===== config.mk =====
export PLATFORM = ihp-sg13g2
export DESIGN_NAME = dual_issue_scheduler
export DESIGN_NICKNAME = d
export VERILOG_FILES = /design/src/rtl/sched_pkg.sv /design/src/rtl/dual_issue_scheduler_fwd_select.sv /design/src/rtl/dual_issue_scheduler.sv
export SDC_FILE = /design/constraint.sdc
export NUM_CORES = 1
export LEC_CHECK = 0
export BUFFER_PORTS_ARGS = -buffer_cell sg13g2_buf_2
export CAP_MARGIN = 25
export CORE_MARGIN = 35
export CORE_UTILIZATION = 30
export CTS_CLUSTER_SIZE = 6
export DETAILED_ROUTE_END_ITERATION = 12
export PLACE_DENSITY = 0.42
export SLEW_MARGIN = 20
export SYNTH_ARGS = -nofsm -noshare
export SYNTH_HDL_FRONTEND = slang
export SYNTH_SLANG_ARGS = --single-unit

===== constraint.sdc =====
create_clock -name clk -period 6.15 [get_ports clk]
set_clock_uncertainty 0.1 [all_clocks]
set_input_delay 1.23 -clock clk [delete_from_list [all_inputs] [get_ports clk]]
set_output_delay 1.23 -clock clk [all_outputs]
set_load 0.005 [all_outputs]

===== src/rtl/sched_pkg.sv =====
// sched_pkg: shared unit codes, forward selects and lane-entry type for the dual-issue scheduler.
package sched_pkg;
    typedef enum logic [1:0] {UNIT_AU, UNIT_MUL, UNIT_LSU, UNIT_NONE} unit_e;

    localparam logic [2:0] SEL_REGFILE = 3'd0;
    localparam logic [2:0] SEL_AU1     = 3'd1;
    localparam logic [2:0] SEL_AU2     = 3'd2;
    localparam logic [2:0] SEL_MUL1    = 3'd3;
    localparam logic [2:0] SEL_MUL2    = 3'd4;
    localparam logic [2:0] SEL_LSU     = 3'd5;
    localparam logic [2:0] SEL_WB1     = 3'd6;
    localparam logic [2:0] SEL_WB2     = 3'd7;

    localparam int CNT_W   = 3;
    localparam int N_LANES = 7;
    localparam int L_AU1   = 0;
    localparam int L_AU2   = 1;
    localparam int L_MUL1  = 2;
    localparam int L_MUL2  = 3;
    localparam int L_LSU   = 4;
    localparam int L_WB1   = 5;
    localparam int L_WB2   = 6;

    typedef struct packed {
        logic             valid;
        logic [4:0]       rd;
        logic             is_load;
        logic [CNT_W-1:0] countdown;
    } lane_entry_t;

    // Non-writing instructions are stored with rd=0 so they occupy a lane but never match.
    function automatic lane_entry_t mk_entry(input logic [4:0] rd, input logic rw, input logic ld,
                                             input logic [CNT_W-1:0] cd);
        mk_entry = {1'b1, rw ? rd : 5'd0, ld, cd};
    endfunction
endpackage


===== src/rtl/dual_issue_scheduler_fwd_select.sv =====
// fwd_select: picks the highest-priority in-flight lane producing a source register.
module fwd_select
    import sched_pkg::*;
(
    input  logic [4:0]                     i_idx,
    input  logic                           i_en,
    input  lane_entry_t [N_LANES-1:0]      i_lanes,
    output logic [2:0]                     o_sel,
    output logic                           o_not_ready
);
    // Scan lowest priority first so the last hit (AU1 side) wins.
    always_comb begin
        o_sel = SEL_REGFILE;
        o_not_ready = 1'b0;
        for (int k = N_LANES - 1; k >= 0; k--) begin
            if (i_en && i_idx != 5'd0 && i_lanes[k].valid && i_lanes[k].rd == i_idx) begin
                o_sel = 3'(k + 1);
                o_not_ready = (k == L_MUL1 || k == L_MUL2 || (k == L_LSU && i_lanes[k].is_load))
                              && i_lanes[k].countdown != '0;
            end
        end
    end
endmodule


===== src/rtl/dual_issue_scheduler.sv =====
// dual_issue_scheduler: tracks in-flight destinations per lane and decides slot issue,
// forwarding selects and fetch stall for the dual-slot decode stage.
module dual_issue_scheduler
    import sched_pkg::*;
#(
    parameter int MUL_LAT = 3,
    parameter int LSU_LAT = 2
) (
    input  logic       clk,
    input  logic       rst_n,
    input  logic       s0_valid,
    input  logic       s1_valid,
    input  logic [4:0] s0_rs1,
    input  logic [4:0] s0_rs2,
    input  logic [4:0] s1_rs1,
    input  logic [4:0] s1_rs2,
    input  logic       s0_use_rs2,
    input  logic       s1_use_rs2,
    input  logic [4:0] s0_rd,
    input  logic [4:0] s1_rd,
    input  logic       s0_reg_write,
    input  logic       s1_reg_write,
    input  logic [1:0] s0_unit,
    input  logic [1:0] s1_unit,
    input  logic       s0_is_load,
    input  logic       s1_is_load,
    input  logic       kill_s1,
    output logic [2:0] hazard_select1_s0,
    output logic [2:0] hazard_select2_s0,
    output logic [2:0] hazard_select1_s1,
    output logic [2:0] hazard_select2_s1,
    output logic       issue0,
    output logic       issue1,
    output logic       stall
);
    localparam logic [CNT_W-1:0] MUL_CD = CNT_W'(MUL_LAT - 1);
    localparam logic [CNT_W-1:0] LSU_CD = CNT_W'(LSU_LAT - 1);

    lane_entry_t [N_LANES-1:0] r_lane;
    lane_entry_t [N_LANES-1:0] w_lane_nx;
    logic [3:0][4:0] w_idx;
    logic [3:0][2:0] w_sel;
    logic [3:0]      w_en;
    logic [3:0]      w_nr;
    logic            w_mul1_free, w_mul2_free, w_lsu_free;
    logic            w_raw, w_waw, w_struct1, w_issue0, w_issue1;

    function automatic logic done(input lane_entry_t e);
        done = e.valid && e.countdown == '0;
    endfunction

    function automatic lane_entry_t step(input lane_entry_t e);
        step = (e.valid && e.countdown != '0) ? {e.valid, e.rd, e.is_load, e.countdown - 1'b1} : '0;
    endfunction

    assign w_idx = {s1_rs2, s1_rs1, s0_rs2, s0_rs1};
    assign w_en  = {s1_use_rs2, 1'b1, s0_use_rs2, 1'b1};

    genvar g;
    for (g = 0; g < 4; g++) begin : g_fwd
        fwd_select u_fwd (
            .i_idx       (w_idx[g]),
            .i_en        (w_en[g]),
            .i_lanes     (r_lane),
            .o_sel       (w_sel[g]),
            .o_not_ready (w_nr[g])
        );
    end

    assign w_mul1_free = !r_lane[L_MUL1].valid || r_lane[L_MUL1].countdown == '0;
    assign w_mul2_free = !r_lane[L_MUL2].valid || r_lane[L_MUL2].countdown == '0;
    assign w_lsu_free  = !r_lane[L_LSU].valid  || r_lane[L_LSU].countdown  == '0;

    assign w_issue0 = rst_n && s0_valid && !w_nr[0] && !w_nr[1] &&
                      (s0_unit == UNIT_MUL ? w_mul1_free : s0_unit == UNIT_LSU ? w_lsu_free : 1'b1);

    assign w_raw = s0_reg_write && s0_rd != 5'd0 &&
                   (s0_rd == s1_rs1 || (s1_use_rs2 && s0_rd == s1_rs2));
    assign w_waw = s0_reg_write && s1_reg_write && s0_rd != 5'd0 && s0_rd == s1_rd;
    assign w_struct1 = s1_unit == UNIT_MUL ? w_mul2_free :
                       s1_unit == UNIT_LSU ? (w_lsu_free && s0_unit != UNIT_LSU) : 1'b1;

    assign w_issue1 = w_issue0 && s1_valid && !kill_s1 && !w_nr[2] && !w_nr[3] &&
                      !w_raw && !w_waw && w_struct1;

    // Writeback collisions resolve toward the youngest producer; the older one is not tracked.
    always_comb begin
        w_lane_nx = '0;
        w_lane_nx[L_AU1] = (w_issue0 && s0_unit == UNIT_AU) ? mk_entry(s0_rd, s0_reg_write, 1'b0, '0) : '0;
        w_lane_nx[L_AU2] = (w_issue1 && s1_unit == UNIT_AU) ? mk_entry(s1_rd, s1_reg_write, 1'b0, '0) : '0;
        w_lane_nx[L_MUL1] = (w_issue0 && s0_unit == UNIT_MUL) ? mk_entry(s0_rd, s0_reg_write, 1'b0, MUL_CD)
                                                              : step(r_lane[L_MUL1]);
        w_lane_nx[L_MUL2] = (w_issue1 && s1_unit == UNIT_MUL) ? mk_entry(s1_rd, s1_reg_write, 1'b0, MUL_CD)
                                                              : step(r_lane[L_MUL2]);
        w_lane_nx[L_LSU] = (w_issue0 && s0_unit == UNIT_LSU) ? mk_entry(s0_rd, s0_reg_write, s0_is_load, LSU_CD) :
                           (w_issue1 && s1_unit == UNIT_LSU) ? mk_entry(s1_rd, s1_reg_write, s1_is_load, LSU_CD) :
                                                               step(r_lane[L_LSU]);
        w_lane_nx[L_WB1] = done(r_lane[L_AU1])  ? r_lane[L_AU1]  :
                           done(r_lane[L_MUL1]) ? r_lane[L_MUL1] :
                           done(r_lane[L_LSU])  ? r_lane[L_LSU]  : '0;
        w_lane_nx[L_WB2] = done(r_lane[L_AU2])  ? r_lane[L_AU2]  :
                           done(r_lane[L_MUL2]) ? r_lane[L_MUL2] : '0;
    end

    always_ff @(posedge clk) begin
        if (!rst_n) r_lane <= '0;
        else        r_lane <= w_lane_nx;
    end

    assign issue0 = w_issue0;
    assign issue1 = w_issue1;
    assign stall  = rst_n && ((s0_valid && !w_issue0) || (s1_valid && !kill_s1 && !w_issue1));
    assign hazard_select1_s0 = rst_n ? w_sel[0] : SEL_REGFILE;
    assign hazard_select2_s0 = rst_n ? w_sel[1] : SEL_REGFILE;
    assign hazard_select1_s1 = rst_n ? w_sel[2] : SEL_REGFILE;
    assign hazard_select2_s1 = rst_n ? w_sel[3] : SEL_REGFILE;
endmodule


Yosys cells after proc, flatten, opt, wreduce, memory -nomap -nowiden

Cells that the tools add are included.

Logic and storage cells: 275
Register bits: 60
Output and inout bits: 15
Input bits: 45

Bitwise gates (word level): 4
Reduce and logical (&&, ||, !) cells: 132
Equality and inequality tests: 39
Add/subtract/negate cells: 3
Mux-type cells: 72

Operators by type and width:

| operator                                            | count |
|---|---|
| equality test 5 bit                                 | 31 |
| two-way mux 10 bit                                  | 14 |
| two-way mux 3 bit                                   | 32 |
| logical AND 1 bit                                   | 95 |
| nonzero test 5 bit                                  | 5 |
| two-way mux 1 bit                                   | 24 |
| logical NOT 3 bit                                   | 5 |
| logical NOT 1 bit                                   | 12 |
| two-way mux 5 bit                                   | 2 |
| nonzero test 3 bit                                  | 3 |
| subtractor 3 x 1 -> 3 bit, second input constant    | 3 |
| != test 2 bit, second input constant                | 3 |
| OR reduction 3 bit                                  | 2 |
| logical OR 1 bit                                    | 5 |
| equality test 2 x 1 -> 1 bit, second input constant | 2 |
| equality test 2 bit, second input constant          | 2 |
| logical NOT 2 bit                                   | 2 |
| inverter 1 bit                                      | 4 |
| AND reduction 2 bit                                 | 2 |
| OR reduction 4 bit                                  | 1 |
| != test 3 bit, second input constant                | 1 |

Depth between registers and ports, before layout

Gate-level depths: netlist of the first run.

Depth in word-level cells: 23
Depth in mapped cells: 12
Depth with buffers taken out: 8

By module

Synthesis of the first run repeated with hierarchy kept, for this count alone.

Cell total of the unflattened synthesis: 639
Area, all modules: 9732.1 µm²

Modules (own cells, without submodules):

| module               | area an instance (µm²) | times used | cells each |
|---|---|---|---|
| dual_issue_scheduler | 4942.2                 | 1          | 287 |
| fwd_select           | 1197.5                 | 4          | 88 |

Worst setup path after synthesis of the first run

Ideal clock, no wire load.

Kind: input to output
Start: in s1_rs1[4]
End: out stall
Buffers on the path: 2
Path slack: 2307 ps
Arrival: 2513 ps
Stages on the path: 10
Path through: buf_8 xor2_1 nor4_2 nand4_1 and3_1 or3_1 a221oi_1 buf_2 nand2_2 a21o_1

Cells in the longest elaborated chain, start to end: 18
Elaborated cells between the ends (all ways): 35

Ends and longest elaborated chain:

| element                           | RTL line                              | text |
|---|---|---|
| start, declared                   | dual_issue_scheduler.sv:15            | `input logic [4:0] s1_rs1,` |
| nonzero test 5 bit                | dual_issue_scheduler_fwd_select.sv:16 | `if (i_en && i_idx != 5'd0 && i_lanes[k].valid && i_lanes[k].rd == i_idx) begin` |
| logical AND 1 bit (2 in series)   | dual_issue_scheduler_fwd_select.sv:16 |  |
| two-way mux 1 bit (5 in series)   | dual_issue_scheduler_fwd_select.sv:16 |  |
| logical NOT 1 bit                 | dual_issue_scheduler.sv:83            | `assign w_issue1 = w_issue0 && s1_valid && !kill_s1 && !w_nr[2] && !w_nr[3] &&` |
| logical AND 1 bit (2 in series)   | dual_issue_scheduler.sv:83            |  |
| logical AND 1 bit *               | dual_issue_scheduler.sv:83            |  |
| logical AND 1 bit * (2 in series) | dual_issue_scheduler.sv:84            | `!w_raw && !w_waw && w_struct1;` |
| logical NOT 1 bit *               | dual_issue_scheduler.sv:112           | `assign stall = rst_n && ((s0_valid && !w_issue0) \|\| (s1_valid && !kill_s1 && !w_issue1));` |
| logical AND 1 bit *               | dual_issue_scheduler.sv:112           |  |
| logical OR 1 bit *                | dual_issue_scheduler.sv:112           |  |
| logical AND 1 bit *               | dual_issue_scheduler.sv:112           |  |
| end, declared                     | dual_issue_scheduler.sv:34            | `output logic stall` |

Mark *: on every way between the ends. The rest lies on a longest branch, timed or not.

Worst setup path after layout of the first run

Start: in s1_rs1[3]
End: out stall

The elaborated chain is that of the path after synthesis.

==> impl_metrics.env, run 1 <==
export IMPL_viasPerCell=6.38
export IMPL_grt_pass1_vias=4551
export IMPL_cp_top_family="simple AND/OR/NAND/NOR gates"
export IMPL_postCtsSetupBuffers=0
export IMPL_num_io_pins=60
export IMPL_placed_cells=675
export IMPL_critical_path_max_stage_delay_ps=360
export IMPL_power_frac_clock_pct=26.8
export IMPL_gp_congestion=0.538
export IMPL_fin_cells=688
export IMPL_hpwl_um=20500
export IMPL_dieHeight_um=241
export IMPL_swShare_pct=19.8
export IMPL_setup_viol=0
export IMPL_slew_headroom_pct=83.1
export IMPL_grt_use_total_pct=5.89
export IMPL_holdCritPathClass="reg -> reg"
export IMPL_power_total_w=0.000760
export IMPL_p_int_w=0.000608
export IMPL_yosysSeqAreaShare_pct=29.0
export IMPL_period_share_pct=75.3
export IMPL_synth_distinct_cells=35
export IMPL_cp_end_kind="primary output"
export IMPL_critPathArrivalTime_ps=3300
export IMPL_finalHoldViolCount=0
export IMPL_outcome="completed"
export IMPL_root_buffer="buf_8"
export IMPL_coreArea_sq_um=28400
export IMPL_place_ws_ps=1540
export IMPL_die_w_um=241
export IMPL_synthFlopType="dfrbpq_1"
export IMPL_worstMarginPinSlew_ps=423
export IMPL_via_count=4391
export IMPL_cp_cell_sequence="buf_2, buf_1, xor2_1, nor4_2, nand4_1, and3_1, or3_1, a221oi_1, nand2_2, a21o_1, buf_2"
export IMPL_io_buffer_count=59
export IMPL_crit_fanout=8
export IMPL_fin_tns_setup_ps=0
export IMPL_initial_core_util_pct=30.9
export IMPL_cts_max_level=3
export IMPL_largest_register_ffs=52
export IMPL_ant_nets=0
export IMPL_clock_sinks=52
export IMPL_nFillCells=1941
export IMPL_post_route_util_pct=32.9
export IMPL_drv_fanout=0
export IMPL_top_register="r_lane"
export IMPL_worstSetupPathType="in -> out"
export IMPL_yosysWarnings=1
export IMPL_p_per_area_nw_per_um2=81.2
export IMPL_cp_slowest_cell="a221oi_1"
export IMPL_max_freq_mhz=216
export IMPL_cts_hold_buf=0
export IMPL_start_kind="input port"
export IMPL_cts_tree="done"
export IMPL_setup_slack_ps=1520
export IMPL_syn_to_final_growth_pct=6.57
export IMPL_routed_wl_um=25900
export IMPL_required_ps=4820
export IMPL_post_route_min_period_ps=4630
export IMPL_combinationalPowerShare_pct=12.0
export IMPL_diodes=0
export IMPL_drtIter0Drc=265
export IMPL_drive_gt1_share_pct=11.8
export IMPL_antenna_found_initial=0
export IMPL_tap_cells=0
export IMPL_insertion_delay_ps=190
export IMPL_grt_max_degree=9
export IMPL_p_sw_w=0.000151
export IMPL_reg_largest_list="r_lane: 52 flops"
export IMPL_grt_overflow_total=0
export IMPL_nets=731
export IMPL_peakVddDrop_uv=1350
export IMPL_crit_top_cell="buf_2"
export IMPL_placementRows=44
export IMPL_syn_area_sq_um=8780
export IMPL_seqPwrFrac_pct=61.2
export IMPL_grt_pass1_wl_um=37100
export IMPL_synthCells=616
export IMPL_cts_resized=0
export IMPL_cap_violations=0
export IMPL_wl_per_cell_um=37.7
export IMPL_cts_made_buffers=9
export IMPL_drc=0
export IMPL_p_leak_nw=1210
export IMPL_rsz0062_at_grt="no"
export IMPL_slew_viol_final=0
export IMPL_synth_seq_cells=52
export IMPL_syn_area_per_cell_sq_um=14.3
export IMPL_critPathBufInv=3
export IMPL_clockBufferDepth=2
export IMPL_first_pass_iters=4
export IMPL_cts_clk_slew_worst_paths_ps=30
export IMPL_die_area_sq_um=58100
-- worst register-to-register path, stage by stage, from the launching register on --
cell	delay, ps
dfrbpq_1	350
xor2_1	150
nor4_2	150
nand4_1	300
and3_1	160
or3_1	150
a221oi_1	360
nand3_1	440
o21ai_1	170
-- logic make-up (layout without fill, tap and decap cells) --
family	Yosys count	after routing	share of synthesized area (%)
buffers and inverters	89	110	9.20
XOR/XNOR	157	157	26.0
AND/OR/NAND/NOR	236	236	26.7
other	1	52	0.0827
AO/OA/AOI/OAI	81	81	9.09
flip-flops	52	52	29.0
-- synth_stat cells, types with 14 or more instances --
cell        n  area (sq um)
xnor2_1    41           595
nor2b_1    16           145
nand2b_1   14           127
a22oi_1    15           163
xor2_1    116          1680
buf_1      36           261
nand4_1    17           185
nor4_1     31           337
inv_1      17          92.5
a21oi_1    23           209
nand2_1    48           348
and2_1     15           136
and4_1     17           247
o21ai_1    36           327
dfrbpq_1   52          2550
nor2_1     28           203
buf_2      25           227
-- per-layer routing --
| layer | wire length [um] | up-vias | track usage, % | part of all wire [%] |
|---|---|---|---|---|
| Metal2 | 12400 | 2090 | 13.5 | 48 |
| Metal5 | 0 | - | 0 | 0 |
| Metal4 | 1050 | 0 | 0.110 | 4.0 |
| Metal3 | 12500 | 108 | 10.3 | 48 |
| Metal1 | - | 2193 | - | - |
-- cell usage in the layout, fill, tap and decap left out, drive strengths merged --
cell type  instances
xor2             116
buf               89
dfrbpq            52
tiehi             52
nand2             49
xnor2             41
nor4              38
o21ai             36
nor2              28
a21oi             25
inv               21
and4              17
nand4             17
nor2b             16
and2              15
a22oi             15
nand2b            15
nand3             13
nor3              11
or2                5
and3               4
a221oi             4
nand3b             3
or3                3
or4                2
a21o               1
-- final timing paths --
path                                 start  slack [ps]  depth (start not counted)          to
worst max-delay path             s1_rs1[3]        1520                         11       stall
worst min-delay path            r_lane[22]         190                          2  r_lane[22]
worst max register to register  r_lane[38]        3670                          8  r_lane[37]
worst min register to register  r_lane[22]         190                          2  r_lane[22]
-- final cells by class --
type | instances | area, sq um | share of cell area (%)
flip-flops and latches | 52 | 2550 | 27.2
clock buffers | 9 | 212 | 2.27
clock inverters | 4 | 21.8 | 0.233
multi-input cells | 474 | 5420 | 57.9
inverters | 17 | 92.5 | 0.989
tie cells | 52 | 377 | 4.03
repair buffers | 80 | 688 | 7.35
-- stage by stage --
stage          hold WS [ps]  instance area, sq um
4_1_cts                 189                  9360
3_3_place_gp            177                  9120
6_report                186                  9360
2_1_floorplan           163                  9150
5_1_grt                 199                  9360
3_5_place_dp            178                  9120
-- power groups by stage --
stage	clock, W	combinational (W)	sequential [W]
5_1_grt	0.000221	0.000101	0.000465
2_1_floorplan	0	0.0000699	0.000466
4_1_cts	0.000209	0.0000906	0.000465
6_report	0.000203	0.0000914	0.000465
3_3_place_gp	0	0.0000890	0.000470
3_5_place_dp	0	0.0000902	0.000470
(Power assumes the default switching activity.)
==> run 2: changes to the inputs <==
==> constraint.sdc (replaced) <==
create_clock -name clk -period 4.7 [get_ports clk]
set_clock_uncertainty 0.1 [all_clocks]
set_input_delay 0.94 -clock clk [delete_from_list [all_inputs] [get_ports clk]]
set_output_delay 0.94 -clock clk [all_outputs]
set_load 0.005 [all_outputs]
==> run 2 against run 1 <==
Final area barely moved. Combinational power rose by 33%. Count of clock-buffer cells in the layout did not move. Die area did not move. Worst hold slack got worse by 2.2 ps. Wire length fell by 0.29%. Sequential share of layout area barely moved. Via count rose by 1.0%. Highest routed layer is now Metal5. First-iteration DRC count fell by 7.5%. Clock power rose by 33%. Global-route usage barely moved. Critical path depth fell by 1.
==> impl_metrics.env, run 2 (same netlist as run 1, synthesis figures left out) <==
export IMPL_cp_top_family="simple AND/OR/NAND/NOR gates"
export IMPL_cp_depth=10
export IMPL_antenna_found_initial=0
export IMPL_die_area_sq_um=58100
export IMPL_period_share_pct=87.6
export IMPL_mostFrequentLayoutCells="xor2_1, buf_2, dfrbpq_1, tiehi, nand2_1"
export IMPL_critical_path_max_stage_delay_ps=450
export IMPL_final_common_cell="xor2_1"
export IMPL_combinationalPowerShare_pct=12.2
export IMPL_drc=0
export IMPL_grt_max_degree=9
export IMPL_cts_made_buffers=9
export IMPL_die_w_um=241
export IMPL_slew_headroom_pct=80.3
export IMPL_drv_fanout=0
export IMPL_diodes=0
export IMPL_coreArea_sq_um=28400
export IMPL_grt_overflow_total=0
export IMPL_drtIter0Drc=245
export IMPL_fin_tns_setup_ps=0
export IMPL_postCtsSetupBuffers=0
export IMPL_cts_hold_buf=0
export IMPL_cp_slowest_cell="nor4_1"
export IMPL_cap_violations=0
export IMPL_p_leak_nw=1210
export IMPL_drive_gt1_share_pct=11.8
export IMPL_reg2regPathDepth=9
export IMPL_setup_viol=0
export IMPL_post_route_min_period_ps=4110
export IMPL_worstMarginPinSlew_ps=493
export IMPL_placementRows=44
export IMPL_p_per_area_nw_per_um2=107
export IMPL_cts_clk_slew_worst_paths_ps=30
export IMPL_gp_congestion=0.542
export IMPL_p_int_w=0.000796
export IMPL_critPathLaunch="s1_rs1[2]"
export IMPL_ant_nets=0
export IMPL_cp_end_kind="primary output"
export IMPL_seqPwrFrac_pct=60.9
export IMPL_cts_resized=0
export IMPL_finalHoldViolCount=0
export IMPL_syn_to_final_growth_pct=6.49
export IMPL_power_total_w=0.00100
export IMPL_viasPerCell=6.46
export IMPL_critPathArrivalTime_ps=3070
export IMPL_hpwl_um=20600
export IMPL_outcome="completed"
export IMPL_dieHeight_um=241
export IMPL_rrSetupSlack_ps=2230
export IMPL_routed_wl_um=25900
export IMPL_slew_viol_final=0
export IMPL_crit_fanout=8
export IMPL_num_io_pins=60
export IMPL_reg_largest_list="r_lane: 52 flops"
export IMPL_largest_register_ffs=52
export IMPL_top_register="r_lane"
export IMPL_grt_pass1_vias=4561
export IMPL_grt_pass1_wl_um=37000
export IMPL_r2r_end="r_lane[34]"
export IMPL_cp_cell_sequence="buf_2, buf_1, nor4_1, nor2b_1, nor4_1, a21oi_1, a221oi_1, nand2_2, a21o_1, buf_2"
export IMPL_required_ps=3660
export IMPL_critPathBufInv=3
export IMPL_root_buffer="buf_8"
export IMPL_p_sw_w=0.000203
export IMPL_initial_core_util_pct=30.9
export IMPL_peakVddDrop_uv=2380
export IMPL_via_count=4437
export IMPL_io_buffer_count=59
export IMPL_first_pass_iters=4
export IMPL_start_kind="input port"
export IMPL_swShare_pct=20.3
export IMPL_worstSetupPathType="in -> out"
export IMPL_wl_per_cell_um=37.7
export IMPL_cts_tree="done"
export IMPL_grt_use_total_pct=5.88
export IMPL_tap_cells=0
export IMPL_rsz0062_at_grt="no"
export IMPL_clock_sinks=52
export IMPL_nets=730
export IMPL_max_freq_mhz=243
export IMPL_power_frac_clock_pct=26.9
export IMPL_crit_reg2reg_launch="r_lane[40]"
export IMPL_insertion_delay_ps=200
export IMPL_clockBufferDepth=2
export IMPL_holdCritPathClass="reg -> reg"
export IMPL_cts_max_level=3
export IMPL_endpoint="stall"
run 2: power by group through the flow:
stage          combinational, W  sequential [W]  clock (W)
5_1_grt                0.000134        0.000609   0.000291
3_3_place_gp           0.000119        0.000615          0
6_report               0.000122        0.000609   0.000269
3_5_place_dp           0.000120        0.000615          0
4_1_cts                0.000121        0.000608   0.000274
2_1_floorplan         0.0000914        0.000610          0
run 2: final cells by class:
type / count / area, sq um
clock buffer: 9 / 212
timing repair buffer: 79 / 680
inverter: 17 / 92.5
tie: 52 / 377
fill: 1936 / 19100
multi-input combinational: 474 / 5420
clock inverter: 4 / 21.8
sequential: 52 / 2550
run 2: worst min path at each step:
stage | slack, ps | startpoint | to | depth (start not counted)
finish | 180 | r_lane[22] | r_lane[22] | 2
global route | 200 | r_lane[49] | r_lane[42] | 1
CTS | 190 | r_lane[22] | r_lane[22] | 2
detailed placement | 180 | r_lane[22] | r_lane[22] | 2
global placement | 180 | r_lane[22] | r_lane[22] | 2
floorplan | 160 | r_lane[22] | r_lane[22] | 2
run 2: worst reg2reg max path, stage delays in order (launching register included):
cell and delay (ps):
dfrbpq_1 190, nor3_1 340, nor2b_1 290, a21oi_1 220, and3_1 160, a22oi_1 130
nor2_1 260, buf_1 180, nand3_1 300, o21ai_1 160
run 2: layer usage:
layer	track usage, %	wire length, um
Metal4	0.339	1280
Metal3	10.0	12200
Metal2	13.5	12400
Metal5	0	27
run 2: metrics by stage:
| step | utilization [%] | std cells | instance area [sq um] | worst slack, ps | hold WS (ps) |
|---|---|---|---|---|---|
| floorplan | - | 667 | 9150 | 1440 | 163 |
| global placement | 32.1 | 674 | 9120 | 609 | 178 |
| detailed placement | 32.1 | 674 | 9120 | 578 | 179 |
| CTS | 32.9 | 687 | 9350 | 580 | 188 |
| global route | 32.9 | 687 | 9350 | 332 | 195 |
| finish | 32.9 | 687 | 9350 | 585 | 184 |
==> run 3: changes to the inputs <==
--- a/config.mk
+++ b/config.mk
@@ -7,7 +7,7 @@
 export LEC_CHECK = 0
 export BUFFER_PORTS_ARGS = -buffer_cell sg13g2_buf_2
 export CAP_MARGIN = 25
-export CORE_MARGIN = 35
+export CORE_MARGIN = 17
 export CORE_UTILIZATION = 30
 export CTS_CLUSTER_SIZE = 6
 export DETAILED_ROUTE_END_ITERATION = 12
==> run 3 against run 2 <==
Critical path type unchanged. Via count shrank 0.41%. Maximum frequency grew 1.7%. Sequential power is essentially flat. Clock power shrank 2%. Largest power group unchanged. Sequential share of layout area is the same. Utilization grew 0.093 points. Worst hold slack lost 1.2 ps.
==> impl_metrics.env, run 3 (same netlist as run 1, synthesis figures left out) <==
export IMPL_outcome="completed"
export IMPL_insertion_delay_ps=190
export IMPL_cts_resized=0
export IMPL_clock_sinks=52
export IMPL_postCtsSetupBuffers=0
export IMPL_holdCritPathClass="reg -> reg"
export IMPL_r2r_end="r_lane[45]"
export IMPL_drtIter0Drc=261
export IMPL_top_layer_used="Metal4"
export IMPL_drive_gt1_share_pct=11.8
export IMPL_reg_largest_list="r_lane: 52 flops"
export IMPL_placed_cells=674
export IMPL_coreArea_sq_um=28300
export IMPL_clockBufferDepth=2
export IMPL_fin_cells=687
export IMPL_drc=0
export IMPL_nets=730
export IMPL_grt_overflow_total=0
export IMPL_post_route_min_period_ps=4050
export IMPL_mostFrequentLayoutCells="xor2_1, buf_2, dfrbpq_1, tiehi, nand2_1"
export IMPL_final_common_cell="xor2_1"
export IMPL_routed_wl_um=24700
export IMPL_cp_slowest_cell="a221oi_1"
export IMPL_wl_metal4_um=867
export IMPL_worstSetupPathType="in -> out"
export IMPL_gp_congestion=0.527
export IMPL_critPathLaunch="s1_rs1[1]"
export IMPL_ant_nets=0
export IMPL_grt_use_total_pct=7.88
export IMPL_cp_end_kind="primary output"
export IMPL_regArea_sq_um=2550
export IMPL_worstMarginPinSlew_ps=429
export IMPL_grt_max_degree=9
export IMPL_post_route_util_pct=33.0
export IMPL_critical_path_max_stage_delay_ps=340
export IMPL_first_pass_iters=4
export IMPL_die_w_um=205
export IMPL_crit_reg2reg_launch="r_lane[37]"
export IMPL_max_freq_mhz=247
export IMPL_grt_pass1_wl_um=36000
export IMPL_start_kind="input port"
export IMPL_placed_area_sq_um=9120
export IMPL_largest_register_ffs=52
export IMPL_power_total_w=0.000995
export IMPL_cp_depth=11
export IMPL_via_count=4419
export IMPL_tap_cells=0
export IMPL_root_buffer="buf_8"
export IMPL_setup_viol=0
export IMPL_crit_fanout=8
export IMPL_syn_to_final_growth_pct=6.49
export IMPL_finalHoldViolCount=0
export IMPL_hpwl_um=19500
export IMPL_wl_metal3_um=12100
export IMPL_fin_tns_setup_ps=0
export IMPL_cts_made_buffers=9
export IMPL_rsz0062_at_grt="no"
export IMPL_critPathArrivalTime_ps=3010
export IMPL_diodes=0
export IMPL_viasPerCell=6.43
export IMPL_rrSetupSlack_ps=2270
export IMPL_metal2Wirelength_um=11700
export IMPL_required_ps=3660
export IMPL_cts_hold_buf=0
export IMPL_peakVddDrop_uv=8520
export IMPL_nFillCells=1945
export IMPL_critPathBufInv=3
export IMPL_cp_cell_sequence="buf_2, buf_1, nor4_1, nand2b_2, nand4_1, and3_1, or3_1, a221oi_1, nand2_2, a21o_1, buf_2"
export IMPL_grt_pass1_vias=4530
export IMPL_placementRows=44
export IMPL_multi_input_area_sq_um=5420
export IMPL_period_share_pct=86.1
export IMPL_p_leak_nw=1210
export IMPL_cts_tree="done"
export IMPL_cap_violations=0
export IMPL_cts_max_level=3
export IMPL_slew_headroom_pct=82.9
export IMPL_p_per_area_nw_per_um2=106
export IMPL_slew_viol_final=0
export IMPL_endpoint="stall"
export IMPL_crit_top_cell="buf_2"
export IMPL_reg2regPathDepth=8
export IMPL_top_register="r_lane"
export IMPL_num_io_pins=60
export IMPL_final_area_sq_um=9350
export IMPL_drv_fanout=0
export IMPL_cts_clk_slew_worst_paths_ps=30
export IMPL_dieHeight_um=205
export IMPL_wl_per_cell_um=35.9
export IMPL_io_buffer_count=59
export IMPL_initial_core_util_pct=31.0
export IMPL_antenna_found_initial=0
export IMPL_die_area_sq_um=42100
export IMPL_cp_top_family="simple AND/OR/NAND/NOR gates"
[run 3: routing by layer]
| layer | up-vias | track usage (%) |
|---|---|---|
| Metal1 | 2195 | - |
| Metal5 | - | 0 |
| Metal2 | 2099 | 18.1 |
| Metal4 | 0 | 0.232 |
| Metal3 | 125 | 13.7 |
[run 3: final cells by class]
type                       instances  share of cell area [%]
multi-input combinational        474                    57.9
sequential                        52                    27.2
timing repair buffer              79                    7.28
tie                               52                    4.04
clock buffer                       9                    2.27
inverter                          17                   0.990
clock inverter                     4                   0.233
[run 3: worst min path at each step]
stage,end,start,cells past startpoint
floorplan,r_lane[22],r_lane[22],2
global route,r_lane[42],r_lane[42],1
detailed placement,r_lane[22],r_lane[22],2
global placement,r_lane[32],r_lane[32],2
CTS,r_lane[22],r_lane[22],2
finish,r_lane[22],r_lane[22],2
[run 3: worst reg2reg max path, stage delays in order (launching register included)]
cell and delay (ps):
dfrbpq_1 320, xor2_1 150, nor4_2 160, nand4_1 310
and3_1 160, or3_1 150, a221oi_1 340, nand3_1 390
o21ai_1 200
[run 3: power breakdown]
group / total (W) / switching (W) / internal [W]
Combinational: 0.000122 / 0.0000733 / 0.0000486
Sequential: 0.000609 / 0.00000536 / 0.000603
Clock: 0.000264 / 0.000119 / 0.000144
[run 3: stage by stage]
step	hold slack, ps	setup slack [ps]
finish	183	654
global route	206	406
CTS	190	663
detailed placement	181	667
global placement	177	665
floorplan	163	1440
